===== config.mk =====
export PLATFORM = asap7
export DESIGN_NAME = audio_byte_unpacker_flat
export DESIGN_NICKNAME = d
export VERILOG_FILES = /design/src/rtl/audio_byte_unpacker_if.sv /design/src/rtl/audio_byte_unpacker.sv /design/src/flat_wrapper.sv
export SDC_FILE = /design/constraint.sdc
export NUM_CORES = 1
export LEC_CHECK = 0
export BUFFER_PORTS_ARGS = -buffer_cell BUFx2_ASAP7_75t_R
export CORE_MARGIN = 1
export CORE_UTILIZATION = 36
export CORNER = BC
export DETAILED_ROUTE_END_ITERATION = 10
export SYNTH_ARGS = -nofsm -noshare
export SYNTH_HDL_FRONTEND = slang
export SYNTH_SLANG_ARGS = --single-unit

===== constraint.sdc =====
# times in ps, capacitances in fF
create_clock -name clk_i -period 220 [get_ports clk_i]
set_input_delay 44 -clock clk_i [delete_from_list [all_inputs] [get_ports clk_i]]
set_output_delay 44 -clock clk_i [all_outputs]
set_load 1 [all_outputs]

===== src/rtl/audio_byte_unpacker_if.sv =====
// audio_byte_unpacker_if: FIFO-side and audio-side signals of the byte unpacker
interface audio_byte_unpacker_if #(parameter int LEVEL_W = 8);
  logic [7:0] fifo_data_i;
  logic [LEVEL_W-1:0] fifo_level_i;
  logic fifo_rd_o;
  logic sample_tick_i;
  logic signed [23:0] left_o;
  logic signed [23:0] right_o;
  logic sample_valid_o;
  logic more_req_o;
  logic underrun_o;
  logic [15:0] underrun_cnt_o;
  modport master(
    output fifo_data_i, fifo_level_i, sample_tick_i,
    input fifo_rd_o, left_o, right_o, sample_valid_o, more_req_o, underrun_o, underrun_cnt_o
  );
  modport slave(
    input fifo_data_i, fifo_level_i, sample_tick_i,
    output fifo_rd_o, left_o, right_o, sample_valid_o, more_req_o, underrun_o, underrun_cnt_o
  );
endinterface


===== src/rtl/audio_byte_unpacker.sv =====
// audio_byte_unpacker: assembles little-endian FIFO bytes into 24-bit MSB-aligned frames.
// UNPACK_UNDERRUN_MUTE_EN: zero outputs on underrun instead of repeating the last sample.
module audio_byte_unpacker #(
  parameter int BYTES_PER_SAMPLE = 2,
  parameter int CHANNELS = 2,
  parameter int LEVEL_W = 8,
  parameter int START_LEVEL = 16,
  parameter int LOW_WATER = 64
) (
  input logic clk_i,
  input logic rst_n_i,
  audio_byte_unpacker_if.slave bus
);
  localparam int NB = BYTES_PER_SAMPLE * CHANNELS;
  typedef enum logic [1:0] {PREBUF, FETCH, SETTLE, READY} state_t;
  state_t state_q, state_d;
  logic [2:0] idx_q;
  logic [7:0] byte_q [8];
  logic [23:0] left_d, right_d;
  logic has_data;
  assign has_data = |bus.fifo_level_i;
  always_comb begin
    state_d = state_q;
    bus.fifo_rd_o = rst_n_i && state_q == FETCH && has_data;
    case (state_q)
      PREBUF: state_d = bus.fifo_level_i >= LEVEL_W'(START_LEVEL) ? FETCH : PREBUF;
      FETCH: state_d = has_data ? SETTLE : FETCH;
      SETTLE: state_d = idx_q == 3'(NB) ? READY : FETCH;
      default: state_d = bus.sample_tick_i ? FETCH : READY;
    endcase
  end
  // Byte k of a channel lands k bytes above the zero-filled LSBs; mono reuses the left bytes
  always_comb begin
    left_d = '0;
    right_d = '0;
    for (int k = 0; k < BYTES_PER_SAMPLE; k++) begin
      left_d[8*(3-BYTES_PER_SAMPLE+k) +: 8] = byte_q[k];
      right_d[8*(3-BYTES_PER_SAMPLE+k) +: 8] = byte_q[k+BYTES_PER_SAMPLE*(CHANNELS-1)];
    end
  end
  always_ff @(posedge clk_i)
    if (bus.fifo_rd_o) byte_q[idx_q] <= bus.fifo_data_i;
  always_ff @(posedge clk_i) begin
    if (!rst_n_i) begin
      state_q <= PREBUF;
      idx_q <= '0;
      bus.left_o <= '0;
      bus.right_o <= '0;
      bus.sample_valid_o <= 1'b0;
      bus.underrun_o <= 1'b0;
      bus.underrun_cnt_o <= '0;
      bus.more_req_o <= 1'b1;
    end else begin
      state_q <= state_d;
      bus.sample_valid_o <= bus.sample_tick_i;
      bus.more_req_o <= bus.fifo_level_i < LEVEL_W'(LOW_WATER);
      if (bus.fifo_rd_o) idx_q <= idx_q + 3'd1;
      if (bus.sample_tick_i) begin
        if (state_q == READY) begin
          bus.left_o <= left_d;
          bus.right_o <= right_d;
          idx_q <= '0;
        end else if (state_q == PREBUF) begin
          bus.left_o <= '0;
          bus.right_o <= '0;
        end else begin
          bus.underrun_o <= 1'b1;
          bus.underrun_cnt_o <= bus.underrun_cnt_o + 16'(bus.underrun_cnt_o != 16'hFFFF);
`ifdef UNPACK_UNDERRUN_MUTE_EN
          bus.left_o <= '0;
          bus.right_o <= '0;
`else
          bus.left_o <= bus.left_o;
          bus.right_o <= bus.right_o;
`endif
        end
      end
    end
  end
endmodule


===== src/flat_wrapper.sv =====
// flat-port wrapper written by rule: the top's interface ports become plain ports
module audio_byte_unpacker_flat 
#(
  parameter int BYTES_PER_SAMPLE = 2,
  parameter int CHANNELS = 2,
  parameter int LEVEL_W = 8,
  parameter int START_LEVEL = 16,
  parameter int LOW_WATER = 64
)
  (clk_i, rst_n_i, bus_fifo_data_i, bus_fifo_level_i, bus_sample_tick_i, bus_fifo_rd_o, bus_left_o, bus_right_o, bus_sample_valid_o, bus_more_req_o, bus_underrun_o, bus_underrun_cnt_o);
  audio_byte_unpacker_if #(.LEVEL_W(LEVEL_W)) bus_i ();
  input logic clk_i;
  input logic rst_n_i;
  input wire logic [$bits(bus_i.fifo_data_i)-1:0] bus_fifo_data_i;
  input wire logic [$bits(bus_i.fifo_level_i)-1:0] bus_fifo_level_i;
  input wire logic [$bits(bus_i.sample_tick_i)-1:0] bus_sample_tick_i;
  output wire logic [$bits(bus_i.fifo_rd_o)-1:0] bus_fifo_rd_o;
  output wire logic [$bits(bus_i.left_o)-1:0] bus_left_o;
  output wire logic [$bits(bus_i.right_o)-1:0] bus_right_o;
  output wire logic [$bits(bus_i.sample_valid_o)-1:0] bus_sample_valid_o;
  output wire logic [$bits(bus_i.more_req_o)-1:0] bus_more_req_o;
  output wire logic [$bits(bus_i.underrun_o)-1:0] bus_underrun_o;
  output wire logic [$bits(bus_i.underrun_cnt_o)-1:0] bus_underrun_cnt_o;
  assign bus_i.fifo_data_i = bus_fifo_data_i;
  assign bus_i.fifo_level_i = bus_fifo_level_i;
  assign bus_i.sample_tick_i = bus_sample_tick_i;
  assign bus_fifo_rd_o = bus_i.fifo_rd_o;
  assign bus_left_o = bus_i.left_o;
  assign bus_right_o = bus_i.right_o;
  assign bus_sample_valid_o = bus_i.sample_valid_o;
  assign bus_more_req_o = bus_i.more_req_o;
  assign bus_underrun_o = bus_i.underrun_o;
  assign bus_underrun_cnt_o = bus_i.underrun_cnt_o;
  audio_byte_unpacker #(.BYTES_PER_SAMPLE(BYTES_PER_SAMPLE), .CHANNELS(CHANNELS), .LEVEL_W(LEVEL_W), .START_LEVEL(START_LEVEL), .LOW_WATER(LOW_WATER)) u_core (.clk_i(clk_i), .rst_n_i(rst_n_i), .bus(bus_i));
endmodule

==> results.py, run 1 <==
metrics = {
    "synth": {
        "seq_area_frac_synth_pct": 46.9,
        "synthTopCellsByArea": "DFFHQNx1, OAI22x1, AND2x2",
        "yosys.area.top_type": "DFFHQNx1",
        "ys.warnings.count": 1,
        "netlist_area_um2": 54.7,
        "ys_seq_elements": 88,
        "syn_inst": 404,
        "synth.distinct_cells": 29,
        "avgSynthCellArea_um2": 0.135,
        "synth_top_cell_area_share_pct": 46.9,
    },
    "worst_setup_path": {
        "start_kind": "input port",
        "path_class": "in -> out",
        "crit_path_max_fanout": 7,
        "rr_startpoint": "u_core.bus.underrun_cnt_o[9]$_SDFFE_PN0P_",
        "cp_slowest_cell": "OR5x2",
        "arrival_ps": 169,
        "worstPathCellList": "BUFx2 -> OR4x1 -> OR5x2 -> NAND2x1 -> INVx1 -> BUFx2",
        "required_ps": 176,
        "reg2reg_slack_ps": 24,
        "max_stage_delay_ps": 44,
        "endpoint_kind": "primary output",
        "reg2reg_depth": 5,
        "cpMostUsedCell": "BUFx2",
        "rr_endpoint": "u_core.bus.underrun_cnt_o[11]$_SDFFE_PN0P_",
    },
    "global_route": {
        "grtUsageTotal_pct": 6.24,
        "first_global_vias": 3485,
        "grt_max_degree": 35,
        "grt_overflow_total": 0,
        "grt_first_pass_wirelength_mm": 1.65,
    },
    "die": {
        "ios": 87,
        "initial_core_util_pct": 36.7,
        "die_w_um": 14.3,
        "die_area_um2": 205,
        "fp.dieH_um": 14.3,
        "core-area_um2": 149,
        "rows": 45,
    },
    "placed_design": {
        "place_area_um2": 61.8,
        "dpl.hpwl_um": 749,
        "port_buffers": 70,
        "place_congestion": 0.529,
        "dp.cells": 562,
    },
    "sta": {
        "grt_setup_unrepaired": "false",
        "whs_ps": 11.3,
        "relSlewSlack_pct": 77.8,
        "min_period_over_period_pct": 97.0,
        "finalMaxSlewViolations": 0,
        "fin_skew_ps": 3.05,
        "hold_viol_final": 0,
        "tns_ps": 0,
        "finalSetupViolations": 0,
        "worst_pin_slew_ps": 71.0,
        "max_freq_ghz": 4.69,
        "min_period_ps": 213,
    },
    "power_and_ir_drop": {
        "vdd_ir_drop_max_v": 0.00596,
        "power_frac_seq_pct": 53.0,
        "total_leakage_power_nw": 40.0,
        "power_density_mw_per_mm2": 22600,
        "internal_power_w": 0.00110,
        "p_comb_share_pct": 13.5,
        "p_clk_share_pct": 33.5,
        "swShare_pct": 24.7,
        "power_switching_w": 0.000360,
    },
    "layout": {
        "area_growth_pct": 17.8,
        "multi_input_area_um2": 23.0,
        "num_antenna_cells": 0,
        "final_cells": 579,
        "final_util_pct": 43.3,
        "final_area_um2": 64.5,
        "fin_nets": 504,
        "drive_gt1_share_pct": 36.8,
        "layout_commonest_cell": "DFFHQNx1",
        "seq_area_um2": 25.7,
        "nFillCells": 788,
        "final_cell_mix": "DFFHQNx1, BUFx2, INVx1",
    },
    "flow_run": {
        "maxCapViolCount": 0,
    },
    "cts": {
        "cts.clk_slew.worst_paths_ps": 19,
        "clock-root-buffer": "BUFx4",
        "clock_latency_ps": 49,
        "ctsHtreeMaxLevel": 3,
        "clock-sinks": 88,
        "cts_buffer_depth": 2,
        "cts_tree": "built",
        "cts_buffers": 9,
        "postCtsHoldBufs": 0,
    },
    "route": {
        "drt_wl_total_mm": 1.02,
        "drc": 0,
        "via_per_inst": 6.07,
        "wire_per_inst_um": 1.76,
        "drtPass1Iterations": 3,
        "antenna_left": 0,
        "drt_iter0_markers": 74,
        "vias": 3514,
    },
    "min_path": {
        "min_path_cells": 3,
        "hold_path.startpoint": "bus_fifo_level_i[7]",
        "hp-class": "in -> reg",
        "min_to": "u_core.bus.more_req_o$_SDFF_PN1_",
    },
    "outcome": {
        "status": "finished, final reports clean",
    },
}
power by group through the flow:
stage	clock [W]	sequential, W	combinational (W)
after global routing	0.000510	0.000776	0.000205
after CTS	0.000494	0.000772	0.000195
after floorplan	0	0.000789	0.000167
final	0.000488	0.000771	0.000196
after global placement	0	0.000797	0.000191
after detailed placement	0	0.000797	0.000192
flip-flops by register name, indices dropped and copies added, names as in the netlist:
| name | cells |
|---|---|
| u_core.bus.more_req_o | 1 |
| u_core.idx_q | 3 |
| u_core.byte_q | 32 |
| u_core.bus.right_o | 16 |
| u_core.bus.sample_valid_o | 1 |
| u_core.bus.underrun_cnt_o | 16 |
| u_core.bus.underrun_o | 1 |
| u_core.state_q | 2 |
| u_core.bus.left_o | 16 |
logic make-up after synthesis:
kind of cell	Yosys count	share of synthesized area, %
AO/OA/AOI/OAI	89	18.9
XOR/XNOR	7	2.13
buffers and inverters	100	11.2
flip-flops	88	46.9
other	1	0.0799
AND/OR/NAND/NOR	119	20.8
cell type report:
type | instances | share of cell area, %
Sequential cell | 88 | 39.8
Multi-Input combinational cell | 215 | 35.7
Timing Repair Buffer | 95 | 11.6
Inverter | 60 | 4.07
Tap cell | 90 | 4.07
Clock buffer | 14 | 3.51
Tie cell | 16 | 1.09
Clock inverter | 1 | 0.181
synthesized netlist by cell type:
master	n
OA211x2	4
AND3x1	10
NOR2x1	35
AND4x1	3
NOR3x1	2
AND5x2	2
XNOR2x1	3
BUFx2	27
XOR2x2	1
BUFx6f	7
OA21x2	4
OR3x1	11
TIELOx1	1
INVx1	60
AOI21x1	4
OR5x1	1
NAND3x2	1
XNOR2x2	3
NAND2x1	2
AO21x2	8
OAI22x1	32
OAI21x1	9
OR2x2	4
BUFx3	6
AND2x2	39
DFFHQNx1	88
AO21x1	28
OR4x1	7
AND4x2	2
critical path: cells and delay by family:
kind,cells,cell delay (ps)
and+or+nand+nor,3,92
buffers and inverters,3,32
repair_timing:
| action | CTS | global route |
|---|---|---|
| setup buffers | 1 | 1 |
| setup endpoints to repair | 1 | 1 |
| pin swaps | 1 | 0 |
| resized for setup | 1 | 2 |
through the flow:
stage / setup WS [ps] / total power [W]
final: 6.65 / 0.00145
after global routing: 1.82 / 0.00149
after CTS: 0.511 / 0.00146
after detailed placement: -7.37 / 0.000989
after global placement: -5.66 / 0.000988
after floorplan: 13.7 / 0.000956
how the worst max path moves through the flow:
| stage | from | end | slack [ps] | cells past startpoint |
|---|---|---|---|---|
| 5_1_grt | bus_fifo_level_i[5] | bus_fifo_rd_o | 2 | 6 |
| 3_3_place_gp | bus_fifo_level_i[5] | bus_fifo_rd_o | -6 | 6 |
| 2_1_floorplan | bus_fifo_level_i[5] | u_core.byte_q[2][6]$_DFFE_PP_ | 14 | 7 |
| 4_1_cts | u_core.state_q[1]$_SDFF_PN0_ | bus_fifo_rd_o | 0.5 | 5 |
| 6_report | bus_fifo_level_i[5] | bus_fifo_rd_o | 7 | 6 |
| 3_5_place_dp | bus_fifo_level_i[5] | u_core.byte_q[2][6]$_DFFE_PP_ | -7 | 6 |
metal layers:
metal	wire [um]	GRT usage [%]	vias to the layer above
M3	480	12.0	153
M7	0	0	-
M4	84	3.05	50
M2	413	13.2	1876
M6	0	0	0
M5	42	2.40	0
M1	-	-	1435
(Power assumes the default switching activity.)
==> run 2: changes to the inputs <==
Settings changed: BUFFER_PORTS_ARGS -buffer_cell BUFx2_ASAP7_75t_R to default, CORE_ASPECT_RATIO from default to 2, CTS_CLUSTER_SIZE from default to 40, DONT_BUFFER_PORTS from default to 1.
==> run 2 against run 1 <==
Combinational power fell by 8%. Critical path type is now reg -> out. Sequential cell count did not move. Register-to-register slack got worse by 2 ps. Sequential share of layout area rose by 2.1 points. Largest power group unchanged. Clock power barely moved. Design area fell by 4.9%. Maximum frequency rose by 0.73%. Wire length rose by 1.5%.
==> results.py, run 2 (same netlist as run 1, synthesis figures left out) <==
metrics = {
    "layout": {
        "nFillCells": 766,
        "drive_gt1_share_pct": 28.4,
        "multi_input_area_um2": 22.9,
        "layout_commonest_cell": "DFFHQNx1",
        "area_growth_pct": 12.0,
        "fin_nets": 447,
        "final_cell_mix": "DFFHQNx1, INVx1, AND2x2",
        "regMostFlops": "u_core.byte_q",
        "largest_reg_flops": 32,
        "seq_area_um2": 25.7,
        "num_antenna_cells": 0,
    },
    "global_route": {
        "first_global_vias": 3128,
        "grt_first_pass_wirelength_mm": 1.60,
        "grtUsageTotal_pct": 6.23,
        "grt_max_degree": 36,
        "grt_overflow_total": 0,
    },
    "sta": {
        "finalMaxSlewViolations": 0,
        "grt_setup_unrepaired": "false",
        "relSlewSlack_pct": 74.7,
        "worst_pin_slew_ps": 81.1,
        "tns_ps": 0,
        "max_freq_ghz": 4.72,
        "setup_ws_ps": 8.19,
        "finalSetupViolations": 0,
        "hold_viol_final": 0,
        "whs_ps": 6.19,
        "min_period_over_period_pct": 96.3,
        "fin_skew_ps": 3.01,
        "min_period_ps": 212,
    },
    "power_and_ir_drop": {
        "power_w": 0.00144,
        "total_leakage_power_nw": 35.6,
        "vdd_ir_drop_max_v": 0.00694,
        "power_density_mw_per_mm2": 23500,
    },
    "worst_setup_path": {
        "path_class": "reg -> out",
        "reg2reg_depth": 5,
        "arrival_ps": 168,
        "start_kind": "flip-flop",
        "rr_startpoint": "u_core.bus.underrun_cnt_o[9]$_SDFFE_PN0P_",
        "reg2reg_slack_ps": 22,
        "rr_endpoint": "u_core.bus.underrun_cnt_o[11]$_SDFFE_PN0P_",
        "endpoint_kind": "primary output",
        "crit_path_max_fanout": 4,
        "required_ps": 176,
    },
    "placed_design": {
        "port_buffers": 0,
        "place_congestion": 0.519,
        "place_ws_ps": -1.10,
        "dpl.hpwl_um": 663,
    },
    "cts": {
        "clock-sinks": 88,
        "cts.clk_slew.worst_paths_ps": 22,
        "ctsHtreeMaxLevel": 3,
        "cts_buffers": 9,
        "clock_latency_ps": 49,
        "cts_buffer_depth": 2,
        "cts_tree": "built",
        "clock-root-buffer": "BUFx4",
    },
    "route": {
        "antenna_left": 0,
        "vias": 3274,
        "drtPass1Iterations": 3,
        "drt_wl_total_mm": 1.04,
        "wire_per_inst_um": 1.85,
        "drc": 0,
        "via_per_inst": 5.84,
        "drt_iter0_markers": 66,
    },
    "flow_run": {
        "maxCapViolCount": 0,
    },
    "min_path": {
        "hold_path.startpoint": "rst_n_i",
        "hp-class": "in -> reg",
        "min_path_cells": 2,
        "min_to": "u_core.idx_q[2]$_SDFF_PN0_",
    },
    "die": {
        "die_area_um2": 208,
        "rows": 64,
        "ios": 87,
        "core-area_um2": 149,
        "initial_core_util_pct": 36.7,
        "fp.dieH_um": 19.4,
        "die_w_um": 10.7,
    },
    "outcome": {
        "status": "finished, final reports clean",
    },
}
## run 2: power by group
| part | leakage (nW) | switching (W) | internal [W] |
|---|---|---|---|
| sequential | 13.7 | 0.0000598 | 0.000711 |
| clock | 2.06 | 0.000241 | 0.000247 |
| combinational | 19.9 | 0.0000820 | 0.0000980 |
## run 2: worst max path at each step
| stage | startpoint | to | slack, ps | cells after the start |
|---|---|---|---|---|
| final | u_core.state_q[0]$_SDFF_PN0_ | bus_fifo_rd_o | 8 | 4 |
| after global routing | u_core.state_q[0]$_SDFF_PN0_ | bus_fifo_rd_o | 1 | 4 |
| after CTS | u_core.state_q[0]$_SDFF_PN0_ | bus_fifo_rd_o | 2 | 4 |
| after detailed placement | bus_fifo_level_i[5] | u_core.byte_q[2][6]$_DFFE_PP_ | -1 | 5 |
| after global placement | bus_fifo_level_i[5] | u_core.byte_q[2][3]$_DFFE_PP_ | 2 | 5 |
| after floorplan | bus_fifo_level_i[5] | u_core.byte_q[2][6]$_DFFE_PP_ | 14 | 7 |
## run 2: cell type report
cell class / count / area share (%)
clock buffer: 12 / 3.12
clock inverter: 4 / 1.09
inverter: 60 / 4.28
multi-input combinational: 215 / 37.3
sequential: 88 / 41.9
tap: 128 / 6.09
tie: 16 / 1.14
timing repair buffer: 38 / 5.07
## run 2: worst max-delay path: stages (launching register included)
cell	delay, ps
DFFHQNx2	50
INVx1	14
AND3x1	28
NAND2x1	14
INVx1	12
## run 2: repair_timing
action,4_1_cts,5_1_grt
setup endpoints to repair,0,1
setup buffers,0,1
gates resized for setup,0,1
hold buffers,23,0
hold endpoints to repair,48,0
## run 2: metrics by stage
stage,utilization [%],area [um^2],std cells
final,41.1,61.3,561
after CTS,41.0,61.2,560
after detailed placement,38.1,56.9,521
after global placement,38.1,56.9,521
after floorplan,-,55.4,419
after global routing,41.1,61.3,561
## run 2: metal layers
metal	wire length [um]	vias up	part of all wire (%)	GRT usage, %
M7	0	-	0	0
M5	33	0	3.2	2.11
M2	417	1732	40	13.9
M4	90	52	8.7	2.50
M3	494	168	48	12.0
M1	-	1322	-	-
M6	0	0	0	0
==> run 3: changes to the inputs <==
==> constraint.sdc (replaced) <==
# times in ps, capacitances in fF
create_clock -name clk_i -period 220 [get_ports clk_i]
set_input_delay 11 -clock clk_i [delete_from_list [all_inputs] [get_ports clk_i]]
set_output_delay 11 -clock clk_i [all_outputs]
set_load 1 [all_outputs]
==> run 3 against run 2 <==
Total power down 2.1%. Highest routed layer unchanged. Clock power shrank 9.4%. Sequential share of layout area decreased by 1.2 points. Largest cell class unchanged. Via count rose by 2.3%. Count of clock-buffer cells in the layout shrank 1.
==> results.py, run 3 (same netlist as run 1, synthesis figures left out) <==
metrics = {
    "outcome": {
        "status": "finished, final reports clean",
    },
    "worst_setup_path": {
        "arrival_ps": 248,
        "reg2reg_slack_ps": 20,
        "path_delay_family": "simple AND/OR/NAND/NOR gates",
        "rr_startpoint": "u_core.state_q[0]$_SDFF_PN0_",
        "crit_path_max_fanout": 17,
        "rr_endpoint": "u_core.byte_q[3][3]$_DFFE_PP_",
        "reg2reg_depth": 6,
        "required_ps": 268,
        "path_class": "reg -> reg",
        "start_kind": "flip-flop",
        "path_depth": 6,
        "critPathBufInv": 2,
        "max_stage_delay_ps": 54,
        "endpoint_kind": "flip-flop",
        "cp_slowest_cell": "DFFHQNx1",
        "worstPathCellList": "INVx1 -> AND4x1 -> AND4x2 -> NOR2x1 -> AO21x1 -> BUFx2",
    },
    "cts": {
        "ctsHtreeMaxLevel": 3,
        "clock-sinks": 88,
        "clock_latency_ps": 49,
        "cts.clk_slew.worst_paths_ps": 21,
        "cts_buffer_depth": 2,
        "cts_buffers": 9,
        "clock-root-buffer": "BUFx4",
        "cts_tree": "built",
        "cts_resized": 0,
    },
    "sta": {
        "min_period_ps": 200,
        "min_period_over_period_pct": 90.9,
        "tns_ps": 0,
        "grt_setup_unrepaired": "false",
        "whs_ps": 0.657,
        "hold_viol_final": 0,
        "max_freq_ghz": 5.00,
        "relSlewSlack_pct": 53.1,
        "worst_pin_slew_ps": 150,
        "finalSetupViolations": 0,
        "fin_skew_ps": 3.34,
        "finalMaxSlewViolations": 0,
    },
    "die": {
        "die_area_um2": 208,
        "die_w_um": 10.7,
        "rows": 64,
        "ios": 87,
        "core-area_um2": 149,
        "fp.dieH_um": 19.4,
        "initial_core_util_pct": 36.7,
    },
    "layout": {
        "area_growth_pct": 15.2,
        "final_util_pct": 42.2,
        "drive_gt1_share_pct": 32.5,
        "num_antenna_cells": 0,
        "nFillCells": 744,
        "final_cells": 589,
        "seq_area_um2": 25.7,
        "fin_nets": 475,
        "regMostFlops": "u_core.byte_q",
        "multi_input_area_um2": 22.9,
        "final_cell_mix": "DFFHQNx1, INVx1, BUFx2",
        "largest_reg_flops": 32,
        "layout_commonest_cell": "DFFHQNx1",
    },
    "power_and_ir_drop": {
        "power_density_mw_per_mm2": 22300,
        "power_switching_w": 0.000380,
        "vdd_ir_drop_max_v": 0.00593,
        "internal_power_w": 0.00103,
        "p_clk_share_pct": 31.4,
        "p_comb_share_pct": 14.0,
        "swShare_pct": 27.0,
        "power_frac_seq_pct": 54.7,
        "total_leakage_power_nw": 36.9,
    },
    "min_path": {
        "hp-class": "in -> reg",
        "min_to": "u_core.state_q[0]$_SDFF_PN0_",
        "hold_path.startpoint": "bus_fifo_level_i[2]",
        "min_path_cells": 3,
    },
    "placed_design": {
        "dpl.hpwl_um": 669,
        "port_buffers": 0,
        "dp.cells": 521,
        "place_congestion": 0.518,
    },
    "route": {
        "wire_per_inst_um": 1.71,
        "vias": 3348,
        "drt_wl_total_mm": 1.01,
        "antenna_left": 0,
        "drtPass1Iterations": 3,
        "via_per_inst": 5.68,
        "drt_iter0_markers": 57,
        "drc": 0,
    },
    "global_route": {
        "grtUsageTotal_pct": 6.18,
        "grt_overflow_total": 0,
        "grt_max_degree": 57,
        "first_global_vias": 3289,
        "grt_first_pass_wirelength_mm": 1.63,
    },
    "flow_run": {
        "maxCapViolCount": 0,
    },
}
[run 3: cell types whose count changed in the layout (fill, tap and decap cells not counted), sizes merged]
cell and change:
INV +1, BUF +27
[run 3: power by group through the flow]
stage,registers [W],logic (W),clock network [W]
after floorplan,0.000789,0.000167,0
after global placement,0.000796,0.000158,0
after detailed placement,0.000795,0.000160,0
after CTS,0.000770,0.000197,0.000449
after global routing,0.000775,0.000208,0.000465
final,0.000770,0.000197,0.000442
[run 3: worst min-delay path: stages]
cell	delay, ps
OR5x1	25
NOR2x1	10
OA21x2	16
[run 3: how the worst max path moves through the flow]
| stage | from | endpoint | slack, ps |
|---|---|---|---|
| floorplan | u_core.bus.underrun_cnt_o[2]$_SDFFE_PN0P_ | u_core.bus.underrun_cnt_o[10]$_SDFFE_PN0P_ | 25 |
| global placement | u_core.bus.underrun_cnt_o[9]$_SDFFE_PN0P_ | u_core.bus.underrun_cnt_o[11]$_SDFFE_PN0P_ | 25 |
| detailed placement | u_core.bus.underrun_cnt_o[9]$_SDFFE_PN0P_ | u_core.bus.underrun_cnt_o[11]$_SDFFE_PN0P_ | 23 |
| CTS | u_core.state_q[0]$_SDFF_PN0_ | u_core.byte_q[3][1]$_DFFE_PP_ | 22 |
| global route | u_core.state_q[0]$_SDFF_PN0_ | u_core.byte_q[3][1]$_DFFE_PP_ | 14 |
| finish | u_core.state_q[0]$_SDFF_PN0_ | u_core.byte_q[3][3]$_DFFE_PP_ | 20 |
[run 3: through the flow]
| stage | setup slack [ps] | area, um^2 | total power, W |
|---|---|---|---|
| final | 20.0 | 63.1 | 0.00141 |
| after global routing | 13.8 | 63.1 | 0.00145 |
| after global placement | 24.6 | 56.9 | 0.000954 |
| after detailed placement | 22.7 | 56.9 | 0.000955 |
| after floorplan | 24.8 | 55.4 | 0.000956 |
| after CTS | 22.3 | 63.1 | 0.00142 |
[run 3: what timing repair did]
action                    4_1_cts  5_1_grt
setup buffers                   0        0
hold buffers                   52        0
hold endpoints to repair       88        0
[run 3: layout make-up]
class / count / share of cell area [%]
tap: 128 / 5.92
tie: 16 / 1.11
clock buffer: 11 / 2.52
inverter: 60 / 4.16
multi-input combinational: 215 / 36.3
timing repair buffer: 66 / 8.14
clock inverter: 5 / 1.16
sequential: 88 / 40.7
[run 3: layer usage]
| layer | part of all wire [%] | vias up | GRT usage, % | routed length (um) |
|---|---|---|---|---|
| M7 | 0 | - | 0 | 0 |
| M3 | 47 | 143 | 11.7 | 473 |
| M5 | 3.3 | 0 | 1.84 | 33 |
| M2 | 42 | 1778 | 14.1 | 420 |
| M1 | - | 1378 | - | - |
| M6 | 0 | 0 | 0 | 0 |
| M4 | 8.1 | 49 | 2.72 | 82 |
